File: config.mk
export PLATFORM = asap7
export DESIGN_NAME = div_iter_unit
export DESIGN_NICKNAME = d
export VERILOG_FILES = /design/src/rtl/div_iter_unit_pkg.sv /design/src/rtl/div_iter_unit_step.sv /design/src/rtl/div_iter_unit.sv
export SDC_FILE = /design/constraint.sdc
export NUM_CORES = 1
export LEC_CHECK = 0
export ABC_AREA = 1
export ABC_CLOCK_PERIOD_IN_PS = 715
export BUFFER_PORTS_ARGS = -buffer_cell BUFx2_ASAP7_75t_R
export CAP_MARGIN = 10
export CORE_MARGIN = 1
export CORE_UTILIZATION = 40
export CORNER = BC
export CTS_BUF_LIST = BUFx2_ASAP7_75t_R BUFx4_ASAP7_75t_R BUFx8_ASAP7_75t_R
export DETAILED_ROUTE_END_ITERATION = 6
export GPL_TIMING_DRIVEN = 0
export SYNTH_ARGS = -nofsm -noshare
export SYNTH_HDL_FRONTEND = slang
export SYNTH_SLANG_ARGS = --single-unit
File: constraint.sdc
# times in ps, capacitances in fF
create_clock -name clock -period 715 [get_ports clock]
set_input_delay 71.5 -clock clock [delete_from_list [all_inputs] [get_ports clock]]
set_output_delay 71.5 -clock clock [all_outputs]
set_load 1 [all_outputs]
File: src/rtl/div_iter_unit_pkg.sv
// Shared types and helpers for the iterative divider.
package div_iter_unit_pkg;

  typedef enum logic [1:0] {
    DIV_ST_IDLE = 2'd0,
    DIV_ST_CALC = 2'd1,
    DIV_ST_DONE = 2'd2
  } div_state_e;

  // Step counter width; one spare bit so XLEN-1 always fits.
  function automatic int div_cnt_w(input int xlen);
    return $clog2(xlen) + 1;
  endfunction

endpackage

File: src/rtl/div_iter_unit_step.sv
// One restoring-division iteration: trial subtract of the divisor from the
// partial remainder extended with the next dividend bit.
module div_iter_unit_step #(
  parameter int XLEN = 64
) (
  input  logic [XLEN-1:0] rem_in,
  input  logic [XLEN-1:0] a_in,
  input  logic [XLEN-1:0] b_in,
  output logic [XLEN-1:0] rem_out,
  output logic [XLEN-2:0] a_out,
  output logic            q_bit
);

  logic [XLEN:0] trial;

  // Keep the difference when it does not borrow, otherwise restore the shifted remainder.
  always_comb begin
    trial   = {rem_in, a_in[XLEN-1]} - {1'b0, b_in};
    q_bit   = ~trial[XLEN];
    rem_out = q_bit ? trial[XLEN-1:0] : {rem_in[XLEN-2:0], a_in[XLEN-1]};
    a_out   = a_in[XLEN-2:0];
  end

endmodule

File: src/rtl/div_iter_unit.sv
// Multi-cycle restoring divider for DIV/DIVU/REM/REMU and their W forms.
// Quotient and remainder are produced together behind a valid/ready pair.
//
//  state        | meaning
//  -------------+-----------------------------------------------------------
//  DIV_ST_IDLE  | waiting for an op; in_ready high
//  DIV_ST_CALC  | one restoring step per cycle, count 0..N-1
//  DIV_ST_DONE  | out_valid high, results held until out_ready
module div_iter_unit
  import div_iter_unit_pkg::*;
#(
  parameter int XLEN    = 64,
  parameter bit WORD_EN = 1'b1
) (
  input  logic            clock,
  input  logic            reset,
  input  logic            flush,
  input  logic            in_valid,
  output logic            in_ready,
  input  logic            div_signed,
  input  logic            word_op,
  input  logic [XLEN-1:0] dividend,
  input  logic [XLEN-1:0] divisor,
  output logic            out_valid,
  input  logic            out_ready,
  output logic [XLEN-1:0] quotient,
  output logic [XLEN-1:0] remainder,
  output logic            busy
);

  localparam int HALF  = XLEN / 2;
  localparam int CNT_W = div_cnt_w(XLEN);

  div_state_e state, state_nxt;

  logic             accept;
  logic             word_sel;
  logic [XLEN-1:0]  a_eff, b_eff, abs_a, abs_b, a_load, min_neg;
  logic             sign_a, sign_b, b_zero, ovf;

  logic [XLEN-1:0]  rem_q, a_q, b_q;
  logic [CNT_W-1:0] count, n_last;
  logic             neg_q, neg_r, word_q;

  logic [XLEN-1:0]  step_rem;
  logic [XLEN-2:0]  step_a_sh;
  logic             step_qbit;
  logic [XLEN-1:0]  step_a;

  // Optional negate, then sign-extend from the half-word for W forms.
  function automatic logic [XLEN-1:0] fixup(input logic [XLEN-1:0] v,
                                            input logic neg,
                                            input logic word);
    logic [XLEN-1:0] t;
    t = neg ? -v : v;
    if (word) t = {{HALF{t[HALF-1]}}, t[HALF-1:0]};
    return t;
  endfunction

  assign in_ready  = (state == DIV_ST_IDLE);
  assign out_valid = (state == DIV_ST_DONE);
  assign busy      = (state != DIV_ST_IDLE);
  assign accept    = in_valid && in_ready && !flush;

  // Effective operands, magnitudes and the two short-circuit cases.
  always_comb begin
    word_sel = WORD_EN & word_op;
    if (word_sel) begin
      a_eff   = div_signed ? {{HALF{dividend[HALF-1]}}, dividend[HALF-1:0]}
                           : {{HALF{1'b0}}, dividend[HALF-1:0]};
      b_eff   = div_signed ? {{HALF{divisor[HALF-1]}}, divisor[HALF-1:0]}
                           : {{HALF{1'b0}}, divisor[HALF-1:0]};
      min_neg = {{(HALF+1){1'b1}}, {(HALF-1){1'b0}}};
    end else begin
      a_eff   = dividend;
      b_eff   = divisor;
      min_neg = {1'b1, {(XLEN-1){1'b0}}};
    end
    sign_a = div_signed & a_eff[XLEN-1];
    sign_b = div_signed & b_eff[XLEN-1];
    abs_a  = sign_a ? -a_eff : a_eff;
    abs_b  = sign_b ? -b_eff : b_eff;
    b_zero = (b_eff == '0);
    ovf    = div_signed & (a_eff == min_neg) & (b_eff == '1);
    // W forms run only HALF steps, so the dividend starts in the upper half.
    a_load = word_sel ? {abs_a[HALF-1:0], {HALF{1'b0}}} : abs_a;
  end

  div_iter_unit_step #(.XLEN(XLEN)) u_step (
    .rem_in  (rem_q),
    .a_in    (a_q),
    .b_in    (b_q),
    .rem_out (step_rem),
    .a_out   (step_a_sh),
    .q_bit   (step_qbit)
  );

  assign step_a = {step_a_sh, step_qbit};

  // State register.
  always_ff @(posedge clock) begin
    if (reset) state <= DIV_ST_IDLE;
    else       state <= state_nxt;
  end

  // Next-state logic; flush overrides every transition.
  always_comb begin
    state_nxt = state;
    case (state)
      DIV_ST_IDLE: if (accept) state_nxt = (b_zero || ovf) ? DIV_ST_DONE : DIV_ST_CALC;
      DIV_ST_CALC: if (count == n_last) state_nxt = DIV_ST_DONE;
      DIV_ST_DONE: if (out_ready) state_nxt = DIV_ST_IDLE;
      default:     state_nxt = DIV_ST_IDLE;
    endcase
    if (flush) state_nxt = DIV_ST_IDLE;
  end

  // Operand latch, iteration registers and result registers.
  always_ff @(posedge clock) begin
    if (reset) begin
      rem_q     <= '0;
      a_q       <= '0;
      b_q       <= '0;
      count     <= '0;
      n_last    <= '0;
      neg_q     <= 1'b0;
      neg_r     <= 1'b0;
      word_q    <= 1'b0;
      quotient  <= '0;
      remainder <= '0;
    end else begin
      case (state)
        DIV_ST_IDLE: begin
          if (accept) begin
            rem_q  <= '0;
            a_q    <= a_load;
            b_q    <= abs_b;
            count  <= '0;
            n_last <= word_sel ? CNT_W'(HALF - 1) : CNT_W'(XLEN - 1);
            neg_q  <= sign_a ^ sign_b;
            neg_r  <= sign_a;
            word_q <= word_sel;
            if (b_zero) begin
              quotient  <= '1;
              remainder <= fixup(a_eff, 1'b0, word_sel);
            end else if (ovf) begin
              quotient  <= fixup(a_eff, 1'b0, word_sel);
              remainder <= '0;
            end
          end
        end
        DIV_ST_CALC: begin
          if (!flush) begin
            rem_q <= step_rem;
            a_q   <= step_a;
            count <= count + CNT_W'(1);
            if (count == n_last) begin
              quotient  <= fixup(step_a, neg_q, word_q);
              remainder <= fixup(step_rem, neg_r, word_q);
            end
          end
        end
        default: ;
      endcase
    end
  end

endmodule
==> results.py, run 1 <==
metrics = {
    "drt": {
        "wl_per_cell_um": 3.50,
        "post-route-drc-count": 0,
        "via_per_inst": 8.31,
        "dr.pass1.iters": 4,
        "postRouteAntennaNets": 0,
        "wirelength_um": 19100,
        "drt_iter0_markers": 721,
        "num_vias": 45400,
    },
    "critical_path": {
        "reg2reg_slack_ps": 97,
        "path_max_fanout": 10,
        "reg2regPathDepth": 25,
        "required_ps": 775,
        "start_kind": "flip-flop",
        "crit_slowest_cell": "DFFHQNx1",
        "arrival_ps": 678,
        "path_class": "flip-flop to flip-flop",
        "r2r_start": "a_q[63]$_SDFFE_PP0P_",
        "endpoint_kind": "flip-flop",
        "r2r-end": "remainder[62]$_SDFFE_PP0P_",
        "crit_path_max_incr_delay_ps": 58,
    },
    "power": {
        "power.total_uw": 2280,
        "irDropWorstVdd_mv": 1.80,
        "p_leak_uw": 0.386,
        "powerDensity_nw_per_um2": 4070,
    },
    "sta": {
        "hold_violations": 0,
        "max_freq_mhz": 1620,
        "worst_slew_pin_slew_ps": 104,
        "min_period_ps": 618,
        "setup_viol": 0,
        "fin_ws_ps": 97.4,
        "rsz0062_at_grt": "no",
        "drv_slew": 0,
        "tns_ps": 0,
        "slew_headroom_pct": 67.4,
        "skew_ps": 7.26,
        "fin_crit_sh_pct": 86.4,
    },
    "cells_and_area": {
        "diodes": 0,
        "fin_cells": 5464,
        "final_layout_size_suffix_gt1_share_pct": 27.3,
        "area_delta_synth_final_pct": 7.86,
        "final_nets": 5231,
        "utilization_pct": 43.4,
    },
    "logic_synthesis": {
        "ys_types": 47,
        "ys_top_cells_by_count": "644 x INVx1, 529 x NAND2x1, 505 x NOR2x1",
        "ys.flop_type": "DFFHQNx1",
        "synth_area_um2": 519,
        "synth_nets": 4921,
        "synthArstFlopShare_pct": 0,
        "yosys.area.top_type": "DFFHQNx1",
        "yosysWarnings": 1,
        "synthTopCellsByArea": "DFFHQNx1 19%, OAI21x1 9.5%, NAND2x1 8.9%, AOI21x1 8.8%, NOR2x1 8.5%",
        "seq_area_frac_synth_pct": 18.8,
        "synth_most_common_cell": "INVx1",
        "netlist_instances": 4785,
        "synth_top_area_share_pct": 18.8,
        "synth_seq_cells": 334,
        "syn-mean-instance-area_um2": 0.109,
    },
    "global_route": {
        "track_usage_pct": 15.3,
        "grt_pass1_wl_um": 26100,
        "grt-ovfl-total": 0,
        "grt_pass1_vias": 39300,
        "grt_max_degree": 14,
    },
    "clocking": {
        "clkSinkCount": 334,
        "clk-insertion-delay-late_ps": 74,
        "holdBufCountCts": 0,
        "clk_pin_slew_ps": 13,
        "cts_tree": "built",
        "clockRootBuffer": "BUFx8",
        "cts_resized": 0,
        "cts_buffer_depth": 3,
        "cts_buffers": 45,
        "htreeDepth": 2,
        "postCtsSetupBuffers": 0,
    },
    "job": {
        "maxCapViolCount": 0,
    },
    "placement": {
        "hpwl_um": 16100,
        "dpl_worst_slack_ps": 104,
        "numPortBuffers": 263,
        "placed_cells": 5381,
        "gp_congestion": 0.698,
    },
    "worst_hold_path": {
        "min_to": "remainder[2]$_SDFFE_PP0P_",
        "hold_path.startpoint": "dividend[2]",
        "holdCritPathClass": "input port to flip-flop",
        "min_delay_path_depth": 3,
    },
    "floorplan": {
        "die_y_um": 38.0,
        "coreArea_um2": 1290,
        "ios": 266,
        "rows": 133,
        "chipWidth_um": 38.0,
        "die_area_um2": 1450,
        "start_util_pct": 40.2,
    },
    "status": {
        "outcome": "completed",
    },
}
## stage by stage
stage                     cell area, um2  hold WS, ps
after global routing                 560         14.2
after detailed placement             548         41.9
final                                560         19.5
after CTS                            560         12.0
after global placement               548         42.3
after floorplan                      519         40.7
## registers in the layout, indices dropped and copies added (netlist names)
name,flops
quotient,64
word_q,1
b_q,64
remainder,64
a_q,64
neg_r,1
state,2
count,7
rem_q,64
neg_q,1
n_last,2
## worst max-delay path by stage
stage | to | slack [ps] | start | cells after the start
finish | remainder[62]$_SDFFE_PP0P_ | 97 | a_q[63]$_SDFFE_PP0P_ | 25
global route | remainder[62]$_SDFFE_PP0P_ | 85 | a_q[63]$_SDFFE_PP0P_ | 25
CTS | remainder[62]$_SDFFE_PP0P_ | 111 | a_q[63]$_SDFFE_PP0P_ | 25
detailed placement | quotient[63]$_SDFFE_PP0P_ | 104 | divisor[1] | 20
global placement | quotient[63]$_SDFFE_PP0P_ | 104 | divisor[1] | 20
floorplan | remainder[40]$_SDFFE_PP0P_ | 214 | a_q[63]$_SDFFE_PP0P_ | 26
## cells in the final DEF, fill, tap and decap left out, drive strengths merged, types with 11 or more instances in the layout
cell and instances:
OR2 19, AND2 227, AO32 11, AND4 46, AO22 32, AND5 19
OA21 192, NOR2 518, NOR3 16, NAND3 28, AOI221 32, INV 674
AO21 488, OR4 22, NAND2 548, XOR2 213, AOI21 391, AOI211 12
DFFHQN 334, OR3 13, AND3 158, XNOR2 72, BUF 578, OAI21 424
OA211 33
## where the power goes
part	switching, uW	total [uW]	internal [uW]
combinational	484	807	322
sequential	36.8	782	746
clock	310	689	378
total	831	2280	1450
## logic make-up (layout without fill, tap and decap cells)
family | Yosys count | after routing | share of synthesized area, %
xor+xnor | 285 | 285 | 8.82
simple gates | 1620 | 1620 | 28.7
fa+ha+maj | 8 | 8 | 0.216
buf+inv | 907 | 1253 | 9.32
compound gates | 1631 | 1631 | 34.2
flops | 334 | 334 | 18.8
## per-layer routing
| metal | wire length (um) | global-route usage, % | part of all wire, % | up-vias |
|---|---|---|---|---|
| M7 | 0 | 0 | 0 | - |
| M6 | 30 | 0 | 0.16 | 0 |
| M5 | 389 | 1.98 | 2.0 | 32 |
| M4 | 3310 | 9.09 | 17 | 402 |
| M3 | 8230 | 28.0 | 43 | 3750 |
| M2 | 7140 | 36.3 | 37 | 24900 |
| M1 | - | - | - | 16300 |
## critical path: cells and delay by family, from the launching register on
| kind | cells | cell delay (ps) |
|---|---|---|
| fa+ha+maj | 1 | 34 |
| buf+inv | 4 | 125 |
| flops | 1 | 58 |
| simple gates | 11 | 201 |
| compound gates | 9 | 150 |
## final cells by class
cell class              instances  area [um2]
repair buffers                263        19.2
plain buffers                 247        19.2
well taps                     333        9.71
multi-input cells            3544         373
inverters                     660        29.2
fillers                      7218         731
clock inverters                15        1.34
clock buffers                  68        10.6
flip-flops and latches        334        97.4
Note: power is estimated with default switching activity, not from simulation.
==> run 2, diff against run 1 <==
--- a/config.mk
+++ b/config.mk
@@ -8,13 +8,16 @@
 export ABC_AREA = 1
 export ABC_CLOCK_PERIOD_IN_PS = 715
 export BUFFER_PORTS_ARGS = -buffer_cell BUFx2_ASAP7_75t_R
-export CAP_MARGIN = 10
+export CAP_MARGIN = 20
 export CORE_MARGIN = 1
 export CORE_UTILIZATION = 40
 export CORNER = BC
 export CTS_BUF_LIST = BUFx2_ASAP7_75t_R BUFx4_ASAP7_75t_R BUFx8_ASAP7_75t_R
 export DETAILED_ROUTE_END_ITERATION = 6
 export GPL_TIMING_DRIVEN = 0
+export RECOVER_POWER = 25
 export SYNTH_ARGS = -nofsm -noshare
 export SYNTH_HDL_FRONTEND = slang
+export SYNTH_HIERARCHICAL = 1
+export SYNTH_MINIMUM_KEEP_SIZE = 0
 export SYNTH_SLANG_ARGS = --single-unit
==> run 2 against run 1 <==
Clock skew up 0.20 ps. Worst setup slack got worse by 48 ps. Fmax down 7.2%. Clock-buffer cell count down 3. Clock power fell by 5.7%. Sequential share of layout area is 1.6 points lower. Largest power group unchanged.
==> results.py, run 2 <==
metrics = {
    "status": {
        "outcome": "completed",
    },
    "sta": {
        "tns_ps": 0,
        "min_period_ps": 666,
        "rsz0062_at_grt": "no",
        "hold-worst-slack_ps": 22.6,
        "skew_ps": 7.45,
        "hold_violations": 0,
        "fin_crit_sh_pct": 93.1,
        "drv_slew": 0,
        "setup_viol": 0,
        "worst_slew_pin_slew_ps": 97.5,
        "fin_ws_ps": 49.3,
        "max_freq_mhz": 1500,
        "slew_headroom_pct": 69.5,
    },
    "cells_and_area": {
        "final_common_cell": "INVx1",
        "seqCellArea_um2": 97.4,
        "fillCellCount": 7983,
        "multi_input_area_um2": 412,
        "final_cell_mix": "861 x INVx1, 673 x NAND2x1, 642 x NOR2x1, 632 x OAI21x1, 538 x BUFx2",
        "area_delta_synth_final_pct": 6.96,
        "postLayoutCellArea_um2": 619,
        "final_layout_size_suffix_gt1_share_pct": 25.8,
        "final_nets": 5870,
        "diodes": 0,
    },
    "power": {
        "switching_share_pct": 46.6,
        "p_comb_share_pct": 58.4,
        "irDropWorstVdd_mv": 2.16,
        "p_switching_uw": 1590,
        "pwr-share-seq_pct": 22.6,
        "powerDensity_nw_per_um2": 5530,
        "power.total_uw": 3420,
        "p_int_uw": 1830,
        "p_clk_share_pct": 19.0,
        "p_leak_uw": 0.410,
    },
    "clocking": {
        "clkSinkCount": 334,
        "htreeDepth": 2,
        "cts_buffers": 43,
        "cts_resized": 0,
        "clk-insertion-delay-late_ps": 72,
        "postCtsSetupBuffers": 0,
        "cts_buffer_depth": 3,
        "clk_pin_slew_ps": 13,
        "holdBufCountCts": 0,
        "cts_tree": "built",
        "clockRootBuffer": "BUFx8",
    },
    "drt": {
        "postRouteAntennaNets": 0,
        "via_per_inst": 8.06,
        "wirelength_um": 20400,
        "drt_iter0_markers": 842,
        "post-route-drc-count": 0,
        "wl_per_cell_um": 3.34,
        "dr.pass1.iters": 7,
        "num_vias": 49300,
    },
    "job": {
        "maxCapViolCount": 0,
    },
    "critical_path": {
        "path_max_fanout": 10,
        "required_ps": 774,
        "endpoint_kind": "flip-flop",
        "start_kind": "flip-flop",
        "crit_slowest_cell": "DFFHQNx1",
        "path_class": "flip-flop to flip-flop",
        "arrival_ps": 725,
        "critPathMostFrequentCell": "INVx1",
        "critPathBufInv": 8,
        "crit_path_max_incr_delay_ps": 50,
        "path_delay_family": "simple AND/OR/NAND/NOR gates",
    },
    "placement": {
        "dpl_worst_slack_ps": 58.9,
        "dpl_cell_area_um2": 608,
        "numPortBuffers": 261,
        "gp_congestion": 0.686,
        "hpwl_um": 17700,
    },
    "global_route": {
        "grt_pass1_wl_um": 28000,
        "track_usage_pct": 14.8,
        "grt_max_degree": 12,
        "grt-ovfl-total": 0,
        "grt_pass1_vias": 41400,
    },
    "logic_synthesis": {
        "synth_seq_cells": 334,
        "ys_top_cells_by_count": "861 x INVx1, 673 x NAND2x1, 642 x NOR2x1",
        "synth_area_um2": 578,
        "yosys.area.top_type": "DFFHQNx1",
        "synth_top_area_share_pct": 16.8,
        "ys.flop_type": "DFFHQNx1",
        "seq_area_frac_synth_pct": 16.8,
        "synthArstFlopShare_pct": 0,
        "synthTopCellsByArea": "DFFHQNx1 17%, OAI21x1 13%, NAND2x1 10%, NOR2x1 9.7%, AOI21x1 9.5%",
        "syn-mean-instance-area_um2": 0.107,
        "yosysWarnings": 33,
        "synth_nets": 5564,
        "synth_most_common_cell": "INVx1",
        "netlist_instances": 5428,
        "ys_types": 46,
    },
    "floorplan": {
        "chipWidth_um": 40.0,
        "die_y_um": 40.0,
        "coreArea_um2": 1430,
        "start_util_pct": 40.3,
        "rows": 140,
        "ios": 266,
        "die_area_um2": 1600,
    },
    "worst_hold_path": {
        "holdCritPathClass": "input port to flip-flop",
    },
}
run 2: cell types whose count changed after synthesis, sizes merged, moves of 64 or more:
cell and delta:
NOR2 +141, OAI21 +208, INV +215, AO21 -190, NAND2 +147, BUF +90
XOR2 -64, AOI21 +80
run 2: layer usage:
metal  GRT usage, %  routed length [um]  vias to the layer above
M7                0                   0                        -
M6                0                   6                        0
M5             2.30                 507                       12
M4             6.71                3150                      407
M3             27.1                8890                     3797
M2             36.3                7870                    27100
M1                -                   -                    18000
run 2: final cells by class:
class                   count  share of cell area (%)
plain buffers             337                    4.89
clock buffers              65                    1.64
clock inverters            11                   0.132
inverters                 875                    6.23
multi-input cells        3882                    66.6
flip-flops and latches    334                    15.7
well taps                 351                    1.65
repair buffers            261                    3.08
run 2: worst register-to-register path, delay by kind of cell (launching register included):
family	cells	stage delay [ps]
compound gates	9	152
flops	1	50
simple gates	10	213
fa+ha+maj	1	39
buf+inv	8	199
run 2: through the flow:
| step | instances | utilization [%] |
|---|---|---|
| after global placement | 6040 | 42.3 |
| after floorplan | 5428 | - |
| after detailed placement | 6040 | 42.3 |
| after CTS | 6116 | 43.1 |
| after global routing | 6116 | 43.1 |
| final | 6116 | 43.1 |
run 2: worst paths after layout:
| check | start | endpoint | slack, ps | depth (start not counted) |
|---|---|---|---|---|
| hold / removal | divisor[0] | b_q[0]$_SDFFE_PP0P_ | 23 | 2 |
| setup / recovery | a_q[63]$_SDFFE_PP0P_ | quotient[44]$_SDFFE_PP0P_ | 49 | 28 |
| hold reg to reg | count[3]$_SDFFE_PP0P_ | count[3]$_SDFFE_PP0P_ | 36 | 1 |
| setup reg to reg | a_q[63]$_SDFFE_PP0P_ | quotient[44]$_SDFFE_PP0P_ | 49 | 28 |
run 2: power groups by stage:
| stage | logic, uW | clock network, uW | registers (uW) |
|---|---|---|---|
| 6_report | 2000 | 650 | 773 |
| 5_1_grt | 2060 | 675 | 774 |
| 4_1_cts | 1970 | 651 | 773 |
| 3_5_place_dp | 1970 | 0 | 794 |
| 3_3_place_gp | 1960 | 0 | 794 |
| 2_1_floorplan | 1650 | 0 | 792 |
run 2: logic make-up after synthesis:
| logic type | after synthesis | synth area share (%) |
|---|---|---|
| AOI/OAI and AO/OA | 1742 | 33.5 |
| xor gates and xnor gates | 251 | 6.97 |
| adders and majority gates | 4 | 0.103 |
| buffers and inverters | 1212 | 11.9 |
| DFF | 334 | 16.8 |
| and+or+nand+nor | 1885 | 30.7 |
==> run 3, diff against run 2 <==
--- a/config.mk
+++ b/config.mk
@@ -12,9 +12,8 @@
 export CORE_MARGIN = 1
 export CORE_UTILIZATION = 40
 export CORNER = BC
-export CTS_BUF_LIST = BUFx2_ASAP7_75t_R BUFx4_ASAP7_75t_R BUFx8_ASAP7_75t_R
+export CTS_BUF_LIST = BUFx8_ASAP7_75t_R
 export DETAILED_ROUTE_END_ITERATION = 6
-export GPL_TIMING_DRIVEN = 0
 export RECOVER_POWER = 25
 export SYNTH_ARGS = -nofsm -noshare
 export SYNTH_HDL_FRONTEND = slang
==> run 3 against run 2 <==
Total power down 2.3%. Sequential cell count unchanged. Clock power down 3%. Fmax up 12%. Register-to-register slack better by 71 ps. Sequential power about the same. Hold slack better by 3.7 ps. Sequential share of layout area up 0.63 points. Critical path depth down 2. Highest routed layer unchanged.
==> results.py, run 3 (synthesis gave the netlist of run 2 again) <==
metrics = {
    "sta": {
        "max_freq_mhz": 1680,
        "slew_headroom_pct": 3.24,
        "drv_slew": 0,
        "fin_crit_sh_pct": 83.2,
        "tns_ps": 0,
        "hold_violations": 0,
        "setup_viol": 0,
        "worst_slew_pin_slew_ps": 310,
        "skew_ps": 5.55,
        "rsz0062_at_grt": "no",
        "min_period_ps": 595,
    },
    "drt": {
        "wl_per_cell_um": 3.17,
        "post-route-drc-count": 0,
        "drt_iter0_markers": 809,
        "via_per_inst": 7.99,
        "postRouteAntennaNets": 0,
        "dr.pass1.iters": 5,
        "wirelength_um": 18500,
        "num_vias": 46600,
    },
    "clocking": {
        "cts_buffer_depth": 3,
        "cts_resized": 0,
        "postCtsSetupBuffers": 0,
        "clk-insertion-delay-late_ps": 71,
        "htreeDepth": 2,
        "clk_pin_slew_ps": 11,
        "clkSinkCount": 334,
        "cts_buffers": 45,
        "holdBufCountCts": 0,
        "clockRootBuffer": "BUFx8",
        "cts_tree": "built",
    },
    "cells_and_area": {
        "final_cell_mix": "872 x INVx1, 673 x NAND2x1, 640 x NOR2x1, 632 x OAI21x1, 471 x AOI21x1",
        "fillCellCount": 7689,
        "postLayoutCellArea_um2": 595,
        "final_common_cell": "INVx1",
        "utilization_pct": 41.4,
        "final_nets": 5593,
        "area_delta_synth_final_pct": 2.84,
        "final_layout_size_suffix_gt1_share_pct": 22.0,
        "diodes": 0,
    },
    "power": {
        "p_leak_uw": 0.389,
        "p_clk_share_pct": 18.9,
        "pwr-share-seq_pct": 23.1,
        "power.total_uw": 3340,
        "p_switching_uw": 1580,
        "p_comb_share_pct": 57.9,
        "p_int_uw": 1770,
        "powerDensity_nw_per_um2": 5620,
        "switching_share_pct": 47.1,
        "irDropWorstVdd_mv": 2.10,
    },
    "job": {
        "maxCapViolCount": 0,
    },
    "global_route": {
        "grt_pass1_wl_um": 26000,
        "track_usage_pct": 13.4,
        "grt_max_degree": 129,
        "grt-ovfl-total": 0,
        "grt_pass1_vias": 39600,
    },
    "placement": {
        "gp_congestion": 0.654,
        "dpl_cell_area_um2": 584,
        "numPortBuffers": 265,
        "hpwl_um": 15300,
    },
    "floorplan": {
        "die_area_um2": 1600,
        "chipWidth_um": 40.0,
        "coreArea_um2": 1430,
        "ios": 266,
        "rows": 140,
        "start_util_pct": 40.3,
        "die_y_um": 40.0,
    },
    "critical_path": {
        "start_kind": "flip-flop",
        "endpoint_kind": "flip-flop",
        "path_class": "flip-flop to flip-flop",
        "reg2regPathDepth": 26,
        "required_ps": 774,
        "path_max_fanout": 25,
        "arrival_ps": 654,
    },
    "worst_hold_path": {
        "holdCritPathClass": "input port to flip-flop",
        "min_delay_path_depth": 2,
    },
    "status": {
        "outcome": "completed",
    },
}
==> run 3: cell count changes in the layout (fill, tap and decap cells not counted), sizes merged <==
| cell | previous run | this run |
|---|---|---|
| BUF | 663 | 370 |
| INV | 886 | 903 |
==> run 3: final timing paths <==
check,startpoint,end,slack (ps)
worst max-delay path,a_q[63]$_SDFFE_PP0P_,quotient[48]$_SDFFE_PP0P_,120
worst min-delay path,divisor[0],b_q[0]$_SDFFE_PP0P_,26
worst max register to register,a_q[63]$_SDFFE_PP0P_,quotient[48]$_SDFFE_PP0P_,120
worst min register to register,count[3]$_SDFFE_PP0P_,count[3]$_SDFFE_PP0P_,37
==> run 3: critical path: stages (launching register included) <==
cell      delay (ps)
DFFHQNx1          38
INVx1             17
INVx1             14
NAND2x1           13
INVx1             11
FAx1              39
INVx1             14
NOR2x1            11
OAI21x1            8
OAI21x1           13
NAND2x1           12
AOI21x1           11
OAI21x1           11
AOI21x1           14
NOR2x2            28
INVx1             31
NOR2x1            31
NAND2x1           22
NOR2x1            23
NAND3x1           28
INVx1             19
AOI21x1           13
NAND2x1           12
AOI21x1           34
NOR2x2            56
AO21x1            33
AOI21x1            9
==> run 3: cell type report <==
type	instances	area (um2)	area share (%)
Sequential cell	334	97.4	16.4
Clock buffer	51	8.92	1.50
Clock inverter	28	1.62	0.272
Tap cell	351	10.2	1.72
Multi-Input combinational cell	3882	412	69.3
Timing Repair Buffer	319	25.5	4.29
Inverter	875	38.7	6.50
==> run 3: per-layer routing <==
layer	GRT usage [%]	vias to the layer above	wire length [um]
M1	-	17400	-
M2	32.6	25900	7260
M3	25.1	3073	8320
M4	5.69	308	2480
M5	2.10	6	440
M6	0	0	6
M7	0	-	0
==> run 3: power groups by stage <==
stage / Sequential [uW] / Combinational, uW / Clock (uW)
detailed placement: 794 / 1900 / 0
floorplan: 792 / 1650 / 0
global placement: 794 / 1900 / 0
CTS: 773 / 1910 / 635
global route: 774 / 1990 / 663
finish: 773 / 1940 / 633
==> run 3: through the flow <==
stage | setup WS (ps) | cells | hold WS (ps)
floorplan | 182 | 5428 | 35.1
detailed placement | 124 | 5759 | 36.8
CTS | 127 | 5838 | 18.8
finish | 120 | 5840 | 26.3
global route | 89.6 | 5840 | 19.6
global placement | 128 | 5758 | 35.9
